This design was run with a modified .lib file in place of the original IHP SG13G2 PDK's. Gate delays, capacitances and power were changed (see the excerpt below), so these are not the results of the original IHP SG13G2. The PDK's .lef, .gds and wire RC files are unchanged.

==> src/rtl/sr_flag_scheduler.sv <==
// sr_flag_scheduler: round-robin arbitrated SR flag bank with clear-all sweep; define SR_SCHED_ERR_EN for sticky err
module sr_flag_scheduler #(
  parameter int N_REQ = 4,
  parameter int NUM_FLAGS = 8,
  localparam int IDX_W = $clog2(NUM_FLAGS)
) (
  input  logic                   clk,
  input  logic                   reset,
  input  logic [N_REQ-1:0]       req,
  input  logic [N_REQ-1:0]       req_s,
  input  logic [N_REQ-1:0]       req_r,
  input  logic [N_REQ*IDX_W-1:0] req_idx,
  output logic [N_REQ-1:0]       gnt,
  input  logic                   sweep_start,
  output logic                   sweep_busy,
  output logic                   sweep_done,
  output logic [NUM_FLAGS-1:0]   flags,
  output logic                   err
);
  localparam int PW = $clog2(N_REQ);
  typedef enum logic [1:0] {IDLE, SWEEP, DONE} state_t;
  state_t state;
  logic [PW-1:0] ptr, gk;
  logic [IDX_W-1:0] cnt, cix;
  logic hit, arb_en, cs, cr, in_range;
  assign arb_en = reset && state == IDLE && !sweep_start;
  always_comb begin
    hit = 1'b0;
    gk = '0;
    for (int j = N_REQ - 1; j >= 0; j--)
      if (arb_en && req[(int'(ptr) + j) % N_REQ]) begin
        hit = 1'b1;
        gk = PW'((int'(ptr) + j) % N_REQ);
      end
  end
  assign gnt = hit ? (N_REQ'(1) << gk) : '0;
  assign cs = req_s[gk];
  assign cr = req_r[gk];
  assign cix = req_idx[int'(gk)*IDX_W +: IDX_W];
  assign in_range = 32'(cix) < NUM_FLAGS;
  always_ff @(posedge clk or negedge reset) begin
    if (!reset) begin
      state <= IDLE;
      ptr <= '0;
      cnt <= '0;
      flags <= '0;
      sweep_busy <= 1'b0;
      sweep_done <= 1'b0;
    end else begin
      case (state)
        IDLE: begin
          if (sweep_start) begin
            state <= SWEEP;
            cnt <= '0;
            sweep_busy <= 1'b1;
          end else if (hit) begin
            ptr <= (gk == PW'(N_REQ - 1)) ? '0 : gk + 1'b1;
            if (in_range && (cs ^ cr)) flags[cix] <= cs;
          end
        end
        SWEEP: begin
          flags[cnt] <= 1'b0;
          cnt <= cnt + 1'b1;
          if (cnt == IDX_W'(NUM_FLAGS - 1)) begin
            state <= DONE;
            sweep_done <= 1'b1;
          end
        end
        default: begin
          state <= IDLE;
          sweep_done <= 1'b0;
          sweep_busy <= 1'b0;
        end
      endcase
    end
  end
`ifdef SR_SCHED_ERR_EN
  always_ff @(posedge clk or negedge reset) begin
    if (!reset) err <= 1'b0;
    else if (hit && ((cs && cr) || !in_range)) err <= 1'b1;
  end
`else
  assign err = 1'b0;
`endif
endmodule
==> config.mk <==
export PLATFORM = ihp-sg13g2
export DESIGN_NAME = sr_flag_scheduler
export DESIGN_NICKNAME = d
export VERILOG_FILES = /design/src/rtl/sr_flag_scheduler.sv
export SDC_FILE = /design/constraint.sdc
export NUM_CORES = 1
export LEC_CHECK = 0
export CAP_MARGIN = 20
export CORE_MARGIN = 24
export CORE_UTILIZATION = 57
export CTS_CLUSTER_DIAMETER = 100
export DETAILED_ROUTE_END_ITERATION = 6
export DONT_BUFFER_PORTS = 1
export GPL_TIMING_DRIVEN = 0
export LIB_FILES = /design/modified/sg13g2_stdcell_typ_1p20V_25C.lib
export PLACE_DENSITY = 0.73
export SYNTH_ARGS = -nofsm -noshare
export SYNTH_HDL_FRONTEND = slang
export SYNTH_SLANG_ARGS = --single-unit
==> constraint.sdc <==
create_clock -name clk -period 3.11 [get_ports clk]
set_clock_uncertainty 0.05 [all_clocks]
set_input_delay 0.311 -clock clk [delete_from_list [all_inputs] [get_ports clk]]
set_output_delay 0.311 -clock clk [all_outputs]
set_load 0.02 [all_outputs]
==> ihp-sg13g2_excerpts/config.mk <==
# From ihp-sg13g2/config.mk (excerpt)
# A value set with ?= is a default, which the design's own settings replace.
export DONT_USE_CELLS += \
sg13g2_lgcp_1 \
sg13g2_sighold \
sg13g2_slgcp_1 \
sg13g2_dfrbp_2
export MIN_ROUTING_LAYER    ?= Metal2
export MAX_ROUTING_LAYER    ?= Metal5
==> ihp-sg13g2_excerpts/tech.lef <==
# From ihp-sg13g2/lef/sg13g2_tech.lef (excerpt)
LAYER Metal2
  TYPE ROUTING ;
  DIRECTION VERTICAL ;
  PITCH 0.48 ;
  WIDTH 0.20 ;
END Metal2
LAYER Metal3
  TYPE ROUTING ;
  DIRECTION HORIZONTAL ;
  PITCH 0.42 ;
  WIDTH 0.20 ;
END Metal3
LAYER Metal4
  TYPE ROUTING ;
  DIRECTION VERTICAL ;
  PITCH 0.48 ;
  WIDTH 0.20 ;
END Metal4
LAYER Metal5
  TYPE ROUTING ;
  DIRECTION HORIZONTAL ;
  PITCH 0.42 ;
  WIDTH 0.20 ;
END Metal5
# From ihp-sg13g2/lef/sg13g2_stdcell.lef (excerpt)
SITE CoreSite
  CLASS CORE ;
  SIZE 0.48 BY 3.78 ;
END CoreSite
==> ihp-sg13g2_excerpts/setRC.tcl <==
# From ihp-sg13g2/setRC.tcl (excerpt)
# Resistance in kohm and capacitance in pF, per um of wire. Final timing uses extracted values instead.
set_layer_rc -layer Metal2 -resistance 2.53519E-03 -capacitance 1.69121E-04
set_layer_rc -layer Metal3 -resistance 1.54329E-03 -capacitance 1.82832E-04
set_layer_rc -layer Metal4 -resistance 6.31424E-04 -capacitance 1.66454E-04
set_layer_rc -layer Metal5 -resistance 6.84051E-04 -capacitance 8.57431E-05
set_wire_rc -signal -resistance 2.07259E-03 -capacitance 1.73072E-04
set_wire_rc -clock -resistance 2.48603E-03 -capacitance 1.44812E-04
==> ihp-sg13g2_excerpts/modified/cells.lib <==
/* Modified .lib (not the original IHP SG13G2 values) */
/* Excerpt of the modified library that the flow read. Cells: for some kinds of gate, the type with
   the most instances after synthesis of the first run. Some cells of the worst setup path after
   synthesis of the first run are included. Delay tables are given for some arcs of that path, cut
   to the rows and columns near its slews and loads. Where several tables fit an arc's edges, the
   slowest sets its delay; tables that set no delay on this path are left out. Further tables are
   examples, with their first few index points only. Everything else is left out. */
/* /design/modified/sg13g2_stdcell_typ_1p20V_25C.lib (modified) */
library (sg13g2_stdcell_typ_1p20V_25C) {
  delay_model : table_lookup;
  capacitive_load_unit (1,pf);
  leakage_power_unit : "1pW";
  time_unit : "1ns";
  voltage_unit : "1V";
  input_threshold_pct_fall : 50;
  input_threshold_pct_rise : 50;
  nom_voltage : 1.2;
  output_threshold_pct_fall : 50;
  output_threshold_pct_rise : 50;
  slew_lower_threshold_pct_fall : 20;
  slew_lower_threshold_pct_rise : 20;
  slew_upper_threshold_pct_fall : 80;
  slew_upper_threshold_pct_rise : 80;
  power_lut_template (POWER_7x7ds1) {
    variable_1 : input_transition_time;
    variable_2 : total_output_net_capacitance;
  }
  lu_table_template (TIMING_DELAY_7x7ds1) {
    variable_1 : input_net_transition;
    variable_2 : total_output_net_capacitance;
  }
  power_lut_template (passive_POWER_7x1ds1) {
    variable_1 : input_transition_time;
  }
  cell (sg13g2_a21oi_1) {
    area : 9.072;
    cell_leakage_power : 60.6728;
    pin (Y) {
      direction : "output";
      function : "!((A1*A2)+B1)";
      max_capacitance : 0.3;
      timing () {
        related_pin : "A1";
        timing_sense : negative_unate;
        timing_type : combinational;
        cell_rise (TIMING_DELAY_7x7ds1) {
          index_1 ("0.0186, 0.0966, 0.174");
          index_2 ("0.001, 0.0234, 0.039");
          values ( \
            "0.0769327, 0.293073, 0.440727", \
            "0.119142, 0.346306, 0.494655", \
            "0.142248, 0.391061, 0.541298" \
          );
        }
      }
    }
    pin (A1) {
      direction : "input";
      capacitance : 0.00319476;
    }
    pin (A2) {
      direction : "input";
      capacitance : 0.00323246;
    }
    pin (B1) {
      direction : "input";
      capacitance : 0.00305099;
    }
  }
  cell (sg13g2_and3_1) {
    area : 12.7008;
    cell_leakage_power : 71.8644;
    pin (X) {
      direction : "output";
      function : "(A*B*C)";
      max_capacitance : 0.3;
      timing () {
        related_pin : "A";
        timing_sense : positive_unate;
        timing_type : combinational;
        cell_rise (TIMING_DELAY_7x7ds1) {
          index_1 ("0.0186, 0.0966, 0.174");
          index_2 ("0.001, 0.0234");
          values ( \
            "0.122265, 0.225091", \
            "0.165512, 0.269032", \
            "0.196995, 0.302603" \
          );
        }
      }
    }
    pin (A) {
      direction : "input";
      capacitance : 0.00238358;
    }
    pin (B) {
      direction : "input";
      capacitance : 0.00236355;
    }
    pin (C) {
      direction : "input";
      capacitance : 0.00237113;
    }
  }
  cell (sg13g2_buf_1) {
    area : 7.2576;
    cell_leakage_power : 68.3965;
    pin (X) {
      direction : "output";
      function : "A";
      max_capacitance : 0.3;
    }
    pin (A) {
      direction : "input";
      capacitance : 0.00285187;
    }
  }
  cell (sg13g2_buf_4) {
    area : 14.5152;
    pin (X) {
      direction : "output";
      function : "A";
      max_capacitance : 1.2;
      timing () {
        related_pin : "A";
        timing_sense : positive_unate;
        timing_type : combinational;
        cell_fall (TIMING_DELAY_7x7ds1) {
          index_1 ("0.0966, 0.174, 0.3294");
          index_2 ("0.001, 0.0936, 0.156");
          values ( \
            "0.117817, 0.194765, 0.236737", \
            "0.14694, 0.226349, 0.268284", \
            "0.18838, 0.273505, 0.315585" \
          );
        }
      }
    }
    pin (A) {
      direction : "input";
      capacitance : 0.00466471;
    }
  }
  cell (sg13g2_dfrbpq_1) {
    area : 48.9888;
    cell_leakage_power : 260.363;
    pin (Q) {
      direction : "output";
      function : "IQ";
      max_capacitance : 0.3;
      timing () {
        related_pin : "CLK";
        timing_sense : non_unate;
        timing_type : rising_edge;
        cell_fall (TIMING_DELAY_7x7ds1) {
          index_1 ("0.0186, 0.0966");
          index_2 ("0.001, 0.0234");
          values ( \
            "0.234513, 0.317859", \
            "0.291679, 0.375217" \
          );
        }
      }
    }
    pin (CLK) {
      direction : "input";
      capacitance : 0.00337901;
      internal_power () {
        rise_power (passive_POWER_7x1ds1) {
          index_1 ("0.0186, 0.0966");
          values ( \
            "0.0133666, 0.0128992" \
          );
        }
      }
    }
    pin (D) {
      direction : "input";
      capacitance : 0.00173194;
    }
    pin (RESET_B) {
      direction : "input";
      capacitance : 0.00620573;
    }
    ff (IQ,IQN) {
      clear : "RESET_B'";
      clocked_on : "CLK";
      next_state : "D";
    }
  }
  cell (sg13g2_inv_1) {
    area : 5.4432;
    cell_leakage_power : 58.593;
    pin (Y) {
      direction : "output";
      function : "!(A)";
      max_capacitance : 0.3;
      timing () {
        related_pin : "A";
        timing_sense : negative_unate;
        timing_type : combinational;
        cell_rise (TIMING_DELAY_7x7ds1) {
          index_1 ("0.0186, 0.0966");
          index_2 ("0.001, 0.0234, 0.039");
          values ( \
            "0.0382503, 0.157908, 0.238335", \
            "0.0740901, 0.236925, 0.320556" \
          );
        }
      }
    }
    pin (A) {
      direction : "input";
      capacitance : 0.00367034;
    }
  }
  cell (sg13g2_mux2_1) {
    area : 18.144;
    cell_leakage_power : 108.389;
    pin (X) {
      direction : "output";
      function : "(!S*A0)+(S*A1)";
      max_capacitance : 0.3;
      timing () {
        related_pin : "A1";
        timing_sense : positive_unate;
        timing_type : combinational;
        cell_fall (TIMING_DELAY_7x7ds1) {
          index_1 ("0.0186, 0.0966");
          index_2 ("0.001, 0.0234, 0.039");
          values ( \
            "0.15422, 0.273111, 0.332763", \
            "0.204593, 0.325055, 0.385017" \
          );
        }
      }
      timing () {
        related_pin : "S";
        timing_sense : negative_unate;
        timing_type : combinational;
        when : "(A0 * !A1)";
        cell_fall (TIMING_DELAY_7x7ds1) {
          index_1 ("0.0966, 0.174, 0.3294, 0.6408");
          index_2 ("0.001, 0.0234");
          values ( \
            "0.273467, 0.378415", \
            "0.307293, 0.412053", \
            "0.355813, 0.460723", \
            "0.426783, 0.531731" \
          );
        }
      }
      internal_power () {
        related_pin : "S";
        rise_power (POWER_7x7ds1) {
          index_1 ("0.0186, 0.0966");
          index_2 ("0.001, 0.0234");
          values ( \
            "0.00925831, 0.00964652", \
            "0.00916514, 0.00953366" \
          );
        }
      }
    }
    pin (A0) {
      direction : "input";
      capacitance : 0.00278055;
    }
    pin (A1) {
      direction : "input";
      capacitance : 0.00288461;
    }
    pin (S) {
      direction : "input";
      capacitance : 0.00505031;
    }
  }
  cell (sg13g2_nand2b_1) {
    area : 9.072;
    cell_leakage_power : 90.0326;
    pin (Y) {
      direction : "output";
      function : "!(!A_N*B)";
      max_capacitance : 0.3;
    }
    pin (A_N) {
      direction : "input";
      capacitance : 0.00233187;
    }
    pin (B) {
      direction : "input";
      capacitance : 0.00314638;
    }
  }
  cell (sg13g2_nand3_1) {
    area : 9.072;
    pin (Y) {
      direction : "output";
      function : "!(A*B*C)";
      max_capacitance : 0.3;
      timing () {
        related_pin : "C";
        timing_sense : negative_unate;
        timing_type : combinational;
        cell_fall (TIMING_DELAY_7x7ds1) {
          index_1 ("0.174, 0.3294, 0.6408");
          index_2 ("0.001, 0.0234");
          values ( \
            "0.171809, 0.430315", \
            "0.211988, 0.508138", \
            "0.264414, 0.637036" \
          );
        }
      }
    }
    pin (A) {
      direction : "input";
      capacitance : 0.00299496;
    }
    pin (B) {
      direction : "input";
      capacitance : 0.00312987;
    }
    pin (C) {
      direction : "input";
      capacitance : 0.00309834;
    }
  }
  cell (sg13g2_nor2_1) {
    area : 7.2576;
    cell_leakage_power : 38.1448;
    pin (Y) {
      direction : "output";
      function : "!(A+B)";
      max_capacitance : 0.3;
      internal_power () {
        related_pin : "B";
        rise_power (POWER_7x7ds1) {
          index_1 ("0.0186, 0.0966, 0.174");
          index_2 ("0.001, 0.0234");
          values ( \
            "0.00206115, 0.00244667", \
            "0.00198418, 0.00221294", \
            "0.00212636, 0.00219253" \
          );
        }
      }
    }
    pin (A) {
      direction : "input";
      capacitance : 0.00398329;
    }
    pin (B) {
      direction : "input";
      capacitance : 0.00382397;
    }
  }
  cell (sg13g2_nor3_1) {
    area : 9.072;
    pin (Y) {
      direction : "output";
      function : "!(A+B+C)";
      max_capacitance : 0.3;
      timing () {
        related_pin : "C";
        timing_sense : negative_unate;
        timing_type : combinational;
        cell_rise (TIMING_DELAY_7x7ds1) {
          index_1 ("0.0186, 0.0966");
          index_2 ("0.001, 0.0234");
          values ( \
            "0.111039, 0.516924", \
            "0.161455, 0.576346" \
          );
        }
      }
    }
    pin (A) {
      direction : "input";
      capacitance : 0.00394438;
    }
    pin (B) {
      direction : "input";
      capacitance : 0.00395916;
    }
    pin (C) {
      direction : "input";
      capacitance : 0.00379738;
    }
  }
  cell (sg13g2_nor4_2) {
    area : 21.7728;
    pin (Y) {
      direction : "output";
      function : "!(A+B+C+D)";
      max_capacitance : 0.6;
      timing () {
        related_pin : "A";
        timing_sense : negative_unate;
        timing_type : combinational;
        cell_rise (TIMING_DELAY_7x7ds1) {
          index_1 ("0.0186, 0.0966");
          index_2 ("0.001, 0.0468, 0.078");
          values ( \
            "0.224632, 0.77995, 1.1524", \
            "0.276053, 0.832482, 1.20627" \
          );
        }
      }
    }
    pin (A) {
      direction : "input";
      capacitance : 0.00754413;
    }
    pin (B) {
      direction : "input";
      capacitance : 0.00748948;
    }
    pin (C) {
      direction : "input";
      capacitance : 0.0074304;
    }
    pin (D) {
      direction : "input";
      capacitance : 0.0072495;
    }
  }
  cell (sg13g2_o21ai_1) {
    area : 9.072;
    cell_leakage_power : 101.312;
    pin (Y) {
      direction : "output";
      function : "!((A1+A2)*B1)";
      max_capacitance : 0.3;
      timing () {
        related_pin : "A1";
        timing_sense : negative_unate;
        timing_type : combinational;
        cell_rise (TIMING_DELAY_7x7ds1) {
          index_1 ("0.0186, 0.0966");
          index_2 ("0.001, 0.0234, 0.039");
          values ( \
            "0.13502, 0.451727, 0.668588", \
            "0.192604, 0.517185, 0.734617" \
          );
        }
      }
    }
    pin (A1) {
      direction : "input";
      capacitance : 0.00340527;
    }
    pin (A2) {
      direction : "input";
      capacitance : 0.00337401;
    }
    pin (B1) {
      direction : "input";
      capacitance : 0.00324173;
    }
  }
  cell (sg13g2_or2_1) {
    area : 9.072;
    cell_leakage_power : 55.1496;
    pin (X) {
      direction : "output";
      function : "(A+B)";
      max_capacitance : 0.3;
      timing () {
        related_pin : "A";
        timing_sense : positive_unate;
        timing_type : combinational;
        cell_rise (TIMING_DELAY_7x7ds1) {
          index_1 ("0.0186, 0.0966, 0.174");
          index_2 ("0.001, 0.0234");
          values ( \
            "0.0800407, 0.173724", \
            "0.132813, 0.22724", \
            "0.166846, 0.262507" \
          );
        }
      }
    }
    pin (A) {
      direction : "input";
      capacitance : 0.00219719;
    }
    pin (B) {
      direction : "input";
      capacitance : 0.00204444;
    }
  }
  cell (sg13g2_tielo) {
    area : 7.2576;
    cell_leakage_power : 43.9645;
    pin (L_LO) {
      direction : "output";
      function : "0";
    }
  }
  cell (sg13g2_xnor2_1) {
    area : 14.5152;
    cell_leakage_power : 146.075;
    pin (Y) {
      direction : "output";
      function : "!(A^B)";
      max_capacitance : 0.3;
      timing () {
        related_pin : "A";
        timing_sense : non_unate;
        timing_type : combinational;
        cell_rise (TIMING_DELAY_7x7ds1) {
          index_1 ("0.0186, 0.0966, 0.174");
          index_2 ("0.001, 0.0234");
          values ( \
            "0.0641874, 0.21997", \
            "0.0966866, 0.257928", \
            "0.116876, 0.290713" \
          );
        }
      }
    }
    pin (A) {
      direction : "input";
      capacitance : 0.00545314;
    }
    pin (B) {
      direction : "input";
      capacitance : 0.00493566;
    }
  }
}
Results with the modified .lib:
# Word level (Yosys, flattened, before mapping)
# Index checks and enable logic that the tools add are counted.
[classes] addsub=5 multipliers=1 div=0 magnitude_cmp=9 n_eq_ne=8 shifts=2 n_mux=43 bitwise=9 reduce_logical=20
[ops] operator="$mux W8" count=3
[ops] operator="$lt A3 B4 Y1 const B" count=5
[ops] operator="$mux W1" count=17
[ops] operator="$pmux W8 S2" count=1
[ops] operator="$mux W2" count=7
[ops] operator="$bmux W1 S2" count=6
[ops] operator="$shiftx A12 B5 Y3" count=1
[ops] operator="$and A8 B8 Y8" count=1
[ops] operator="$bwmux W8" count=1
[ops] operator="$logic_and A1 B1 Y1" count=8
[ops] operator="$ne A2 B2 Y1 const B" count=4
[ops] operator="$not A8 Y8" count=1
[ops] operator="$reduce_and A2 Y1" count=4
[ops] operator="$demux W1 S3" count=2
[ops] operator="$ge A3 B1 Y1 const B" count=2
[ops] operator="$lt A2 B3 Y1 const B" count=2
[ops] operator="$pmux W3 S2" count=1
[ops] operator="$reduce_or A2 Y1" count=3
[ops] operator="$add A2 B1 Y2 const B" count=2
[ops] operator="$add A2 B2 Y2 const B" count=2
[ops] operator="$mul A2 B2 Y4 const B" count=1
[ops] operator="$mux W4" count=1
[ops] operator="$pmux W1 S2" count=2
[ops] operator="$pmux W2 S2" count=1
[ops] operator="15 further kinds" count=19
[totals] reg_bits=17 latchBits=0 ram_bits=0 rom_bits=0 input_bits=27 n_memories=0

# Depth between registers and ports, before layout
# Gate-level depths: netlist of the first run.
[logic_depth] depth_word=22 ltp_mapped=10

# Worst setup path before layout of the first run
# No wires, ideal clock.
[synth_timing] path_kind="register to register" from="register state[0]" to="register flags[2]" arrival_ns=2.746 slack_ns=0.115 path_stages_with_launch=9 cell_sequence="dfrbpq_1 nor2_2 nand3_1 buf_4 nor4_2 mux2_1 mux2_1 nor3_1 mux2_1"
[synth_between] elab_chain_len=19 elab_cells_between_ends=38 classes_between="mul: 1; order compare: 2; eq/ne: 4; shift: 1; mux: 19; bitwise: 1; reduce/logical: 10"
[synth_rtl] item="start: declaration" line="22" text="state_t state;"
[synth_rtl] item="start signal: assignment" line="43" text="state <= IDLE;"
[synth_rtl] item="start signal: assignment" line="53" text="state <= SWEEP;"
[synth_rtl] item="start signal: assignment" line="65" text="state <= DONE;"
[synth_rtl] item="$logic_not A2 Y1" line="26, 50"
[synth_rtl] item="$logic_and A1 B1 Y1 (2 in a row)" line="26" text="assign arb_en = reset && state == IDLE && !sweep_start;"
[synth_rtl] item="$logic_and A1 B1 Y1" line="31" text="if (arb_en && req[(int'(ptr) + j) % N_REQ]) begin"
[synth_rtl] item="$mux W2 (4 in a row)" line="31"
[synth_rtl] item="$mul A2 B2 Y4" line="39" text="assign cix = req_idx[int'(gk)*IDX_W +: IDX_W];"
[synth_rtl] item="$shiftx A12 B5 Y3" line="39"
[synth_rtl] item="$lt A3 B4 Y1 (not written as such) or $ge A3 B1 Y1 (tied branches)" line="58" text="if (in_range && (cs ^ cr)) flags[cix] <= cs;"
[synth_rtl] item="$logic_and A1 B1 Y1 (not written as such)" line="58"
[synth_rtl] item="$mux W1 (not written as such)" line="58"
[synth_rtl] item="$demux W1 S3" line="58"
[synth_rtl] item="$bwmux W8" line="58"
[synth_rtl] item="$mux W8" line="58"
[synth_rtl] item="$mux W8" line="56" text="end else if (hit) begin"
[synth_rtl] item="$mux W8" line="52" text="if (sweep_start) begin"
[synth_rtl] item="$pmux W8 S2" line="50" text="case (state)"
[synth_rtl] item="end signal: indexed assignment" line="58"
[synth_rtl] item="end: declaration" line="17" text="output logic [NUM_FLAGS-1:0] flags,"
# Several ways; a longest one is shown, not always the timed one. The select of a mux whose other input is x is not followed.
# A chain may end at the register's enable or synchronous reset.

# Worst setup path in the final report of the first run
# Ends and elaborated chain as after synthesis.

# The excerpt's cells in the synthesized netlist of the first run
[synth_cells_by_type] lib_cell="nor2_1" count=19 total_area_um2=137.9
[synth_cells_by_type] lib_cell="dfrbpq_1" count=17 total_area_um2=832.8
[synth_cells_by_type] lib_cell="mux2_1" count=13 total_area_um2=235.9
[synth_cells_by_type] lib_cell="a21oi_1" count=13 total_area_um2=117.9
[synth_cells_by_type] lib_cell="inv_1" count=13 total_area_um2=70.8
[synth_cells_by_type] lib_cell="o21ai_1" count=10 total_area_um2=90.7
[synth_cells_by_type] lib_cell="nand2b_1" count=9 total_area_um2=81.6
[synth_cells_by_type] lib_cell="nor3_1" count=9 total_area_um2=81.6
[synth_cells_by_type] lib_cell="nand3_1" count=7 total_area_um2=63.5
[synth_cells_by_type] lib_cell="or2_1" count=4 total_area_um2=36.3
[synth_cells_by_type] lib_cell="buf_1" count=3 total_area_um2=21.8
[synth_cells_by_type] lib_cell="buf_4" count=2 total_area_um2=29.0
[synth_cells_by_type] lib_cell="xnor2_1" count=2 total_area_um2=29.0
[synth_cells_by_type] lib_cell="and3_1" count=2 total_area_um2=25.4
[synth_cells_by_type] lib_cell="nor4_2" count=1 total_area_um2=21.8
[synth_cells_by_type] lib_cell="tielo" count=1 total_area_um2=7.3
[synth_cells_by_type] lib_cell="other types (15)" count=49 total_area_um2=691.2
[synth_cells_by_type] lib_cell="all cells" count=174 total_area_um2=2574.5

# Worst setup path after synthesis of the first run, arc by arc
# No wires, ideal clock.
[synth_path_start] path_kind="register to register" launch_clk_at_ns=0.0000
[synth_path_arcs] lib_cell="dfrbpq_1" arc="CLK->Q" edges="rise->fall" input_slew_ns=0.0000 fanout=5 load_pF=0.0197 cell_delay_ns=0.2903 out_arrival_ns=0.2903
[synth_path_arcs] lib_cell="nor2_2" arc="B->Y" edges="fall->rise" input_slew_ns=0.1034 fanout=5 load_pF=0.0179 cell_delay_ns=0.2326 out_arrival_ns=0.5229
[synth_path_arcs] lib_cell="nand3_1" arc="C->Y" edges="rise->fall" input_slew_ns=0.2047 fanout=1 load_pF=0.0045 cell_delay_ns=0.2209 out_arrival_ns=0.7438
[synth_path_arcs] lib_cell="buf_4" arc="A->X" edges="fall->fall" input_slew_ns=0.1342 fanout=7 load_pF=0.0353 cell_delay_ns=0.1609 out_arrival_ns=0.9047
[synth_path_arcs] lib_cell="nor4_2" arc="A->Y" edges="fall->rise" input_slew_ns=0.0530 fanout=7 load_pF=0.0296 cell_delay_ns=0.5940 out_arrival_ns=1.4987
[synth_path_arcs] lib_cell="mux2_1" arc="S->X" edges="rise->fall" input_slew_ns=0.6314 fanout=2 load_pF=0.0058 cell_delay_ns=0.4471 out_arrival_ns=1.9459
[synth_path_arcs] lib_cell="mux2_1" arc="A1->X" edges="fall->fall" input_slew_ns=0.0786 fanout=2 load_pF=0.0074 cell_delay_ns=0.2272 out_arrival_ns=2.1731
[synth_path_arcs] lib_cell="nor3_1" arc="C->Y" edges="fall->rise" input_slew_ns=0.0844 fanout=1 load_pF=0.0051 cell_delay_ns=0.2292 out_arrival_ns=2.4023
[synth_path_arcs] lib_cell="mux2_1" arc="S->X" edges="rise->fall" input_slew_ns=0.2786 fanout=1 load_pF=0.0017 cell_delay_ns=0.3434 out_arrival_ns=2.7457
[synth_capture] arrival_ns=2.7457 t_required_ns=2.8612 slack_ns=0.1155

Results with the modified .lib:
==> results of run 1 <==
worst paths after layout:
| path | start | end | cells past startpoint | slack, ns |
|---|---|---|---|---|
| hold reg to reg | state[1] | sweep_busy | 1 | 0.55 |
| min in group clk | sweep_start | sweep_busy | 2 | 0.28 |
| hold / removal | reset | flags[3] | 0 | 0.16 |
| setup reg to reg | state[0] | flags[2] | 10 | 0.17 |
| max in group asynchronous | reset | flags[7] | 0 | 2.81 |
| setup / recovery | state[0] | flags[2] | 10 | 0.17 |
cell usage after synthesis, drive strengths merged:
master	number
a21o	2
a21oi	13
a221oi	4
a22oi	3
and3	2
buf	5
dfrbpq	17
inv	14
mux2	13
mux4	6
nand2	8
nand2b	9
nand3	7
nand4	1
nor2	20
nor2b	13
nor3	11
nor4	3
o21ai	10
or2	4
or3	2
or4	2
tielo	1
xnor2	2
xor2	2
per-layer routing:
metal	up-vias	share of wire (%)
Metal1	679	-
Metal3	65	42
Metal4	0	5.3
Metal2	639	53
Metal5	-	0
flip-flops by register name (all words and copies together), names as in the netlist:
name	cells
ptr	2
sweep_done	1
sweep_busy	1
cnt	3
state	2
flags	8
cell families (layout without fill, tap and decap cells):
kind of cell / Yosys count / after routing / share of synthesized area (%)
other cells: 1 / 1 / 0.282
compound gates: 32 / 32 / 12.6
xor+xnor: 4 / 4 / 2.26
mux: 19 / 19 / 18.0
flops: 17 / 17 / 32.3
simple gates: 82 / 82 / 29.5
buf+inv: 19 / 42 / 5.00
where the power goes:
| part | switching (uW) | internal, uW |
|---|---|---|
| Combinational | 113 | 95.3 |
| Sequential | 65.3 | 466 |
| Clock | 56.0 | 51.6 |
metrics by stage:
stage	setup TNS, ns	utilization, %	total power [uW]
floorplan	0	-	680
global placement	-1.72	59.6	719
detailed placement	-2.70	60.0	726
CTS	0	62.7	838
global route	-0.111	64.5	889
finish	0	64.5	847
final cells by class:
type	count	area (sq um)	area share, %
tie	1	7.26	0.261
timing repair buffer	15	118	4.23
sequential	17	836	30.0
clock buffer	5	45.4	1.63
clock inverter	3	16.3	0.586
multi-input combinational	137	1630	58.5
inverter	14	81.6	2.93
buffer	5	50.8	1.82
timing repair:
item | 4_1_cts | 5_1_grt
hold buffers | 0 | 0
endpoints found under the setup margin | 12 | 11
gates resized for setup | 0 | 8
pin swaps | 3 | 6
setup buffers | 7 | 6
==> key figures, run 1 <==
Global route
  – Largest net degree at the start of global routing: 19
  – GR Util Metal4: 0.206%
  – Total gr overflow: 0
  – GRT Max-Usage Layer: Metal2
  – Grt Metal2 use: 15.1%
  – Vias in the first global route: 1315
  – Metal3 GRT Util: just over 8%
  – Global-route wire length before repair: a little under 9 mm
  – All-Layer GR Usage: between 5 and 6%
  – Initial antenna violation count: 0

Detailed routing
  – Wire per inst: roughly 29 microns
  – Metal3 wire length: ~2.3 mm
  – Pre-antenna DRT Iters: 4
  – Detailed-route via count: roughly 1400
  – Metal4 wire len: 299 microns
  – Routed wire length: 5.64 mm
  – DR iter-0 viols: 98
  – Routed length on Metal2: around 3 mm
  – Routed Antenna Nets: 0
  – Drt drc: 0
  – Via density: 7.02

Floorplanning
  – Die height: ~120 microns
  – Core area: 4320 sq um
  – IO Pins: 42
  – FP Rows: 17
  – Die W: 115 microns
  – Initial Util: 59.6%
  – DIE AREA: 13300 sq um
  – Num tapcells: 0

Placement
  – Dpl hpwl: 4.52 mm
  – I/O Buffers: 0
  – Final GP Congestion: 0.543
  – Cell Area, Placed: 2590 sq um
  – # placed instances: 176
  – Dpl ws: -0.485 ns

CTS
  – CTS H-tree lvls: 2
  – CTS root buf: buf_2
  – CTS sink cnt: 17
  – CTS tree: built
  – Clk pin slew, worst setup/hold paths: 0.07 ns
  – Worst skew pair latency: 0.24 ns
  – Cts bufs inserted: 5
  – Clk buf depth: 2

STA
  – Final setup fails: 0
  – FMAX: 0.340 GHz
  – Worst hold slack: 0.162 ns
  – Period utilisation layout: 94.6%
  – Max-fanout violation count: 0
  – Final Max Tran Viols: 0
  – Hold Violations, Final: 0
  – Setup WS post-layout: 0.169 ns
  – Tightest Pin Transition: 0.899 ns
  – Minimum clock period: 2.94 ns
  – Max-slew headroom: 64.1%

Setup path
  – Crit-path cells: nor2_2, nand3_1, buf_4, or4_1, buf_4, a221oi_1, o21ai_1, buf_2, nor3_2, mux2_1
  – Slowest-stage cell, CP: a221oi_1
  – Kind of critical path: flip-flop to flip-flop
  – CP required: 3.12 ns
  – Critical Path Sink Type: flip-flop
  – Delay-heaviest family, CP: simple AND/OR/NAND/NOR gates
  – Worst-path fanout max: 8
  – CP Data Arrival Time: 2.95 ns
  – Setup crit start kind: flip-flop
  – Buf/Inv on CP: 3
  – CP peak stage delay: 0.35 ns
  – Critical Path Most Common Cell: buf_4

Layout
  – Most frequent cells in the layout: nor2_1 (18), inv_1 (16), dfrbpq_1 (15)
  – Fraction of layout instances using a drive strength above 1: around 12%
  – Fin nets: 223
  – P&R area growth vs syn: 8.17%
  – Design area: about 2800 sq um
  – Non-Filler Instances: 197
  – ANT cells: 0
  – Commonest non-fill, non-tap cell in the layout: nor2_1
  – Fillers: 228

Logic synthesis
  – Seq cells post-synth: 17
  – Synth Area per Inst: 14.8 sq um
  – Register area share after synthesis: 32.3%
  – Cells after synthesis: 174
  – Synth top area share: 32.3%
  – Synth warn: 1
  – Area leader, netlist: dfrbpq_1
  – Mapped cell area: 2570 sq um
  – Synth area leaders: dfrbpq_1 (32%), mux2_1 (9.2%), mux4_1 (8.9%)
  – Number of distinct library cells after synthesis: 31
  – Syn Nets: around 200

Flow run
  – # Max-Cap Violations: 0

Outcome
  – Outcome: finished clean

Min path
  – HP Class: input pin to async pin

Power
  – Cell Pwr Density: 304 nW/um^2
  – Pleak: 0.0744 uW
  – VDD IR-drop max: 0.632 mV
No activity file was read; power rests on OpenSTA's default activity.
==> run 2, diff against run 1 <==
--- a/config.mk
+++ b/config.mk
@@ -8,11 +8,13 @@
 export CAP_MARGIN = 20
 export CORE_MARGIN = 24
 export CORE_UTILIZATION = 57
+export CTS_BUF_LIST = sg13g2_buf_16
 export CTS_CLUSTER_DIAMETER = 100
 export DETAILED_ROUTE_END_ITERATION = 6
 export DONT_BUFFER_PORTS = 1
 export GPL_TIMING_DRIVEN = 0
 export LIB_FILES = /design/modified/sg13g2_stdcell_typ_1p20V_25C.lib
+export MAX_ROUTING_LAYER = Metal4
 export PLACE_DENSITY = 0.73
 export SYNTH_ARGS = -nofsm -noshare
 export SYNTH_HDL_FRONTEND = slang
Results with the modified .lib:
==> run 2 against run 1 <==
Worst hold slack gained 0.079 ns; sequential share of layout area shrank 1.8 points; setup slack lost 0.021 ns; first-iteration DRC count grew 6.1%; combinational power is essentially flat; via count grew 1.7%; wire length grew 0.64%.
==> key figures, run 2 (synthesis gave the netlist of run 1 again) <==
Setup path
  – Kind of critical path: flip-flop to flip-flop
  – CP required: 3.03 ns
  – R2r setup slk: 0.15 ns
  – Worst-path fanout max: 8
  – Critical Path Sink Type: flip-flop
  – Setup crit start kind: flip-flop
  – CP Data Arrival Time: around 2.9 ns

Power
  – VDD IR-drop max: ~2 mV
  – Cell Pwr Density: 402 nW/um^2
  – Internal: 923 uW
  – Sw Ratio: 22.5%
  – Sequential power share: about 45%
  – NetSw: between 200 and 300 uW
  – Comb pwr share: 17.2%
  – Clock Power Share: 37.7%
  – Pleak: 0.0706 uW

CTS
  – CTS root buf: buf_16
  – CTS H-tree lvls: 2
  – Cts bufs inserted: 5
  – CTS tree: built
  – Clk buf depth: 2
  – CTS sink cnt: 17
  – Clk pin slew, worst setup/hold paths: roughly 0.030 ns
  – Hold_buf cts: 0
  – Worst skew pair latency: ~0.17 ns

Placement
  – Dpl hpwl: ~4.5 mm
  – Cell Area, Placed: between 2000 and 3000 sq um
  – I/O Buffers: 0
  – Final GP Congestion: 0.681

Floorplanning
  – FP Rows: 17
  – Die W: 115 microns
  – Num tapcells: 0
  – Initial Util: 59.6%
  – Die height: 115 microns
  – DIE AREA: 13300 sq um
  – IO Pins: 42
  – Core area: 4320 sq um

STA
  – Max-fanout violation count: 0
  – Hold Violations, Final: 0
  – Worst hold slack: 0.241 ns
  – Final setup fails: 0
  – Max-slew headroom: 64.2%
  – Tightest Pin Transition: between 0.8 and 0.9 ns
  – Minimum clock period: 2.96 ns
  – Final Max Tran Viols: 0
  – FMAX: 0.338 GHz
  – Period utilisation layout: 95.2%

Flow run
  – # Max-Cap Violations: 0

Detailed routing
  – Wire per inst: 28.8 microns
  – Detailed-route via count: 1406
  – Routed Antenna Nets: 0
  – Drt drc: 0
  – Pre-antenna DRT Iters: 4
  – Via density: 7.14
  – Routed wire length: 5.67 mm
  – DR iter-0 viols: 104

Layout
  – Fraction of layout instances using a drive strength above 1: 11.7%
  – Max reg flops: 8
  – Largest Register: flags
  – Most frequent cells in the layout: nor2_1 (18), inv_1 (16), dfrbpq_1 (15)
  – Commonest non-fill, non-tap cell in the layout: nor2_1
  – P&R area growth vs syn: 15.2%
  – ANT cells: 0
  – Design area: 2960 sq um
  – Largest registers: flags (8), cnt (3)
  – Fin nets: 223

Global route
  – All-Layer GR Usage: under 10%
  – Total gr overflow: 0
  – Global-route wire length before repair: 8.73 mm
  – Initial antenna violation count: 0
  – Largest net degree at the start of global routing: 19
  – Vias in the first global route: 1314

Min path
  – HP Class: input pin to async pin

Outcome
  – Outcome: finished clean
## run 2: changes by cell type in the layout (fill, tap and decap cells not counted)
cell    change
buf_2       -6
buf_16      +5
buf_1       +1
## run 2: worst paths after layout
check,startpoint,cells past startpoint,end
setup / recovery,ptr[0],9,flags[1]
hold / removal,reset,0,flags[5]
setup reg to reg,ptr[0],9,flags[1]
hold reg to reg,state[1],1,sweep_busy
max in group asynchronous,reset,0,flags[1]
min in group clk,sweep_start,2,sweep_busy
## run 2: metrics by stage
step	total power (uW)	worst slack [ns]	TNS, ns	util, %	cells
global route	1240	-0.0180	-0.0235	68.7	197
finish	1190	0.148	0	68.7	197
CTS	1180	0.0497	0	66.9	191
floorplan	680	0.115	0	-	174
detailed placement	726	-0.485	-2.70	60.0	176
global placement	719	-0.359	-1.72	59.6	174
## run 2: what timing repair did
action,CTS,global route
gates resized for setup,0,7
endpoints found under the setup margin,11,8
setup buffers,7,6
pin swaps,3,8
## run 2: layout make-up
class                      count  area (sq um)
fill                         206          1350
clock inverter                 3          16.3
clock buffer                   5           227
buffer                         5          50.8
timing repair buffer          15           116
multi-input combinational    137          1630
sequential                    17           836
tie                            1          7.26
inverter                      14          81.6
## run 2: worst max-delay path, stage by stage (launching register included)
cell and delay (ns):
dfrbpq_1 0.30, nand2b_1 0.25, nor2_2 0.29, or4_1 0.25, buf_4 0.15, buf_1 0.18
buf_1 0.32, mux4_1 0.49, a21oi_1 0.17, mux2_1 0.31
## run 2: layer usage
metal / part of all wire [%] / vias to the layer above / wire, microns / GRT usage, %
Metal4: 5.7 / 0 / 325 / 0.584
Metal2: 53 / 646 / 3010 / 14.9
Metal5: 0 / - / 0 / -
Metal1: - / 681 / - / -
Metal3: 41 / 79 / 2340 / 8.41
## run 2: power groups by stage
| stage | clock network (uW) | registers [uW] | logic, uW |
|---|---|---|---|
| after floorplan | 0 | 522 | 158 |
| after global placement | 0 | 537 | 182 |
| after detailed placement | 0 | 538 | 189 |
| after CTS | 452 | 536 | 196 |
| after global routing | 463 | 545 | 227 |
| final | 449 | 537 | 205 |
==> run 3, diff against run 2 <==
--- a/config.mk
+++ b/config.mk
@@ -16,6 +16,7 @@
 export LIB_FILES = /design/modified/sg13g2_stdcell_typ_1p20V_25C.lib
 export MAX_ROUTING_LAYER = Metal4
 export PLACE_DENSITY = 0.73
+export REMOVE_ABC_BUFFERS = 1
 export SYNTH_ARGS = -nofsm -noshare
 export SYNTH_HDL_FRONTEND = slang
 export SYNTH_SLANG_ARGS = --single-unit
Results with the modified .lib:
==> run 3 against run 2 <==
First-iteration DRC count is 59% higher; utilization is 7.1 points higher; worst hold slack worse by 0.00096 ns; setup slack worse by 0.11 ns; critical endpoint unchanged; critical path depth is 5 higher; final area is 10% higher; combinational power is 21% higher; power is 3.8% higher; clock-buffer cell count stayed put.
==> key figures, run 3 (synthesis gave the netlist of run 1 again) <==
Global route
  – Total gr overflow: 0
  – Global-route wire length before repair: 9.84 mm
  – Largest net degree at the start of global routing: 19
  – Vias in the first global route: 1497
  – All-Layer GR Usage: 8.89%
  – Initial antenna violation count: 0

CTS
  – Hold_buf cts: 0
  – Cts bufs inserted: 5
  – Clk buf depth: 2
  – CTS tree: built
  – Clk pin slew, worst setup/hold paths: 0.02 ns
  – CTS sink cnt: 17
  – Worst skew pair latency: about 0.17 ns
  – CTS H-tree lvls: 2
  – CTS root buf: buf_16

Detailed routing
  – DR iter-0 viols: around 170
  – Routed length on Metal2: between 3 and 4 mm
  – Routed Antenna Nets: 0
  – Wire per inst: 28.2 microns
  – Metal4 wire len: 513 microns
  – Drt drc: 0
  – Routed wire length: ~6.5 mm
  – Via density: 6.65
  – Pre-antenna DRT Iters: 4
  – Metal3 wire length: between 2 and 3 mm
  – Detailed-route via count: roughly 1500

Placement
  – Dpl hpwl: around 4.4 mm
  – Final GP Congestion: 0.672
  – I/O Buffers: 0
  – Dpl ws: -1.37 ns

Floorplanning
  – Initial Util: a little under 60%
  – Die height: 115 microns
  – IO Pins: 42
  – FP Rows: 17
  – Num tapcells: 0
  – Die W: 115 microns
  – Core area: 4320 sq um
  – DIE AREA: roughly 13000 sq um

STA
  – Worst hold slack: around 0.24 ns
  – Tightest Pin Transition: 0.892 ns
  – Hold Violations, Final: 0
  – Max-slew headroom: 64.4%
  – FMAX: 0.326 GHz
  – Period utilisation layout: a little under 100%
  – Minimum clock period: 3.07 ns
  – Setup WS post-layout: roughly 0.041 ns
  – Final setup fails: 0
  – Final Max Tran Viols: 0
  – Max-fanout violation count: 0

Setup path
  – RR Endpoint: flags[1]
  – R2r setup slk: 0.04 ns
  – Slowest-stage cell, CP: mux4_1
  – Crit-path cells: nand2b_2, nor2_2, or4_1, buf_1, buf_1, buf_1, buf_1, buf_1, buf_1, buf_1, buf_1, mux4_1, a21oi_2, mux2_1
  – Worst-path fanout max: 4
  – Setup crit start kind: flip-flop
  – CP required: 3.03 ns
  – Worst r2r path cells: 14
  – Critical Path Most Common Cell: buf_1
  – Kind of critical path: flip-flop to flip-flop
  – Critical Path Sink Type: flip-flop
  – CP peak stage delay: 0.45 ns
  – CP Data Arrival Time: 2.99 ns
  – FF-to-FF Start: ptr[0]

Power
  – Power Total: ~1200 uW
  – Pleak: roughly 0.06 uW
  – NetSw: about 290 uW
  – Comb pwr share: about a fifth
  – Clock Power Share: 36.3%
  – Sw Ratio: 23.2%
  – VDD IR-drop max: around 9.2 mV
  – Cell Pwr Density: 378 nW/um^2
  – Sequential power share: between 40% and 50%
  – Internal: 950 uW

Layout
  – Fraction of layout instances using a drive strength above 1: 14.7%
  – Fillers: 180
  – Most frequent cells in the layout: buf_1 (46), nor2_1 (18), inv_1 (16)
  – ANT cells: 0
  – Commonest non-fill, non-tap cell in the layout: buf_1
  – Largest Register: flags
  – Largest registers: flags (8), cnt (3)
  – Max reg flops: 8
  – Fin nets: 257
  – P&R area growth vs syn: 27.1%

Outcome
  – Outcome: finished clean

Min path
  – HP Class: input pin to async pin

Flow run
  – # Max-Cap Violations: 0
-- run 3: changes by cell type in the layout (fill, tap and decap cells not counted), sizes merged --
cell  previous run  this run
buf             25        59
-- run 3: how the worst max path moves through the flow --
stage / start / end / slack, ns / cells after the start
2_1_floorplan: state[0] / flags[2] / -0.49 / 7
3_3_place_gp: state[0] / flags[2] / -1.17 / 7
3_5_place_dp: state[0] / flags[2] / -1.37 / 9
4_1_cts: state[0] / flags[2] / 0.002 / 10
5_1_grt: ptr[1] / flags[1] / -0.10 / 14
6_report: ptr[0] / flags[1] / 0.04 / 14
-- run 3: worst max-delay path, delay by kind of cell, from the launching register on --
family / cells / cell delay, ns
AOI/OAI and AO/OA: 1 / 0.14
buffers and inverters: 8 / 0.83
DFF: 1 / 0.30
muxes: 2 / 0.74
and+or+nand+nor: 3 / 0.80
-- run 3: final cells by class --
class,count,area [sq um],area share [%]
Timing Repair Buffer,54,441,13.5
Tie cell,1,7.26,0.222
Inverter,14,78.0,2.38
Multi-Input combinational cell,137,1670,50.9
Clock inverter,3,16.3,0.499
Sequential cell,17,838,25.6
Clock buffer,5,227,6.93
-- run 3: timing repair --
action | CTS | global route
gates resized for setup | 8 | 16
hold endpoints to repair | 0 | 0
pin swaps | 6 | 11
setup buffers | 36 | 23
endpoints found under the setup margin | 13 | 13
-- run 3: power groups by stage --
| stage | Clock (uW) | Combinational [uW] | Sequential, uW |
|---|---|---|---|
| after CTS | 451 | 224 | 537 |
| final | 449 | 248 | 540 |
| after floorplan | 0 | 155 | 522 |
| after global placement | 0 | 177 | 537 |
| after detailed placement | 0 | 185 | 539 |
| after global routing | 463 | 272 | 548 |
-- run 3: through the flow --
step | util [%] | instance area, sq um | instances | setup TNS, ns
floorplan | - | 2520 | 169 | -2.36
global placement | 58.4 | 2520 | 169 | -8.17
detailed placement | 59.1 | 2550 | 173 | -10.01
CTS | 71.8 | 3100 | 217 | 0
global route | 75.8 | 3270 | 231 | -0.193
finish | 75.8 | 3270 | 231 | 0
-- run 3: routing by layer --
| metal | vias up | GRT usage (%) | part of all wire [%] |
|---|---|---|---|
| Metal1 | 749 | - | - |
| Metal2 | 708 | 17.2 | 51 |
| Metal3 | 79 | 9.36 | 41 |
| Metal4 | 0 | 0 | 7.9 |
| Metal5 | - | - | 0 |
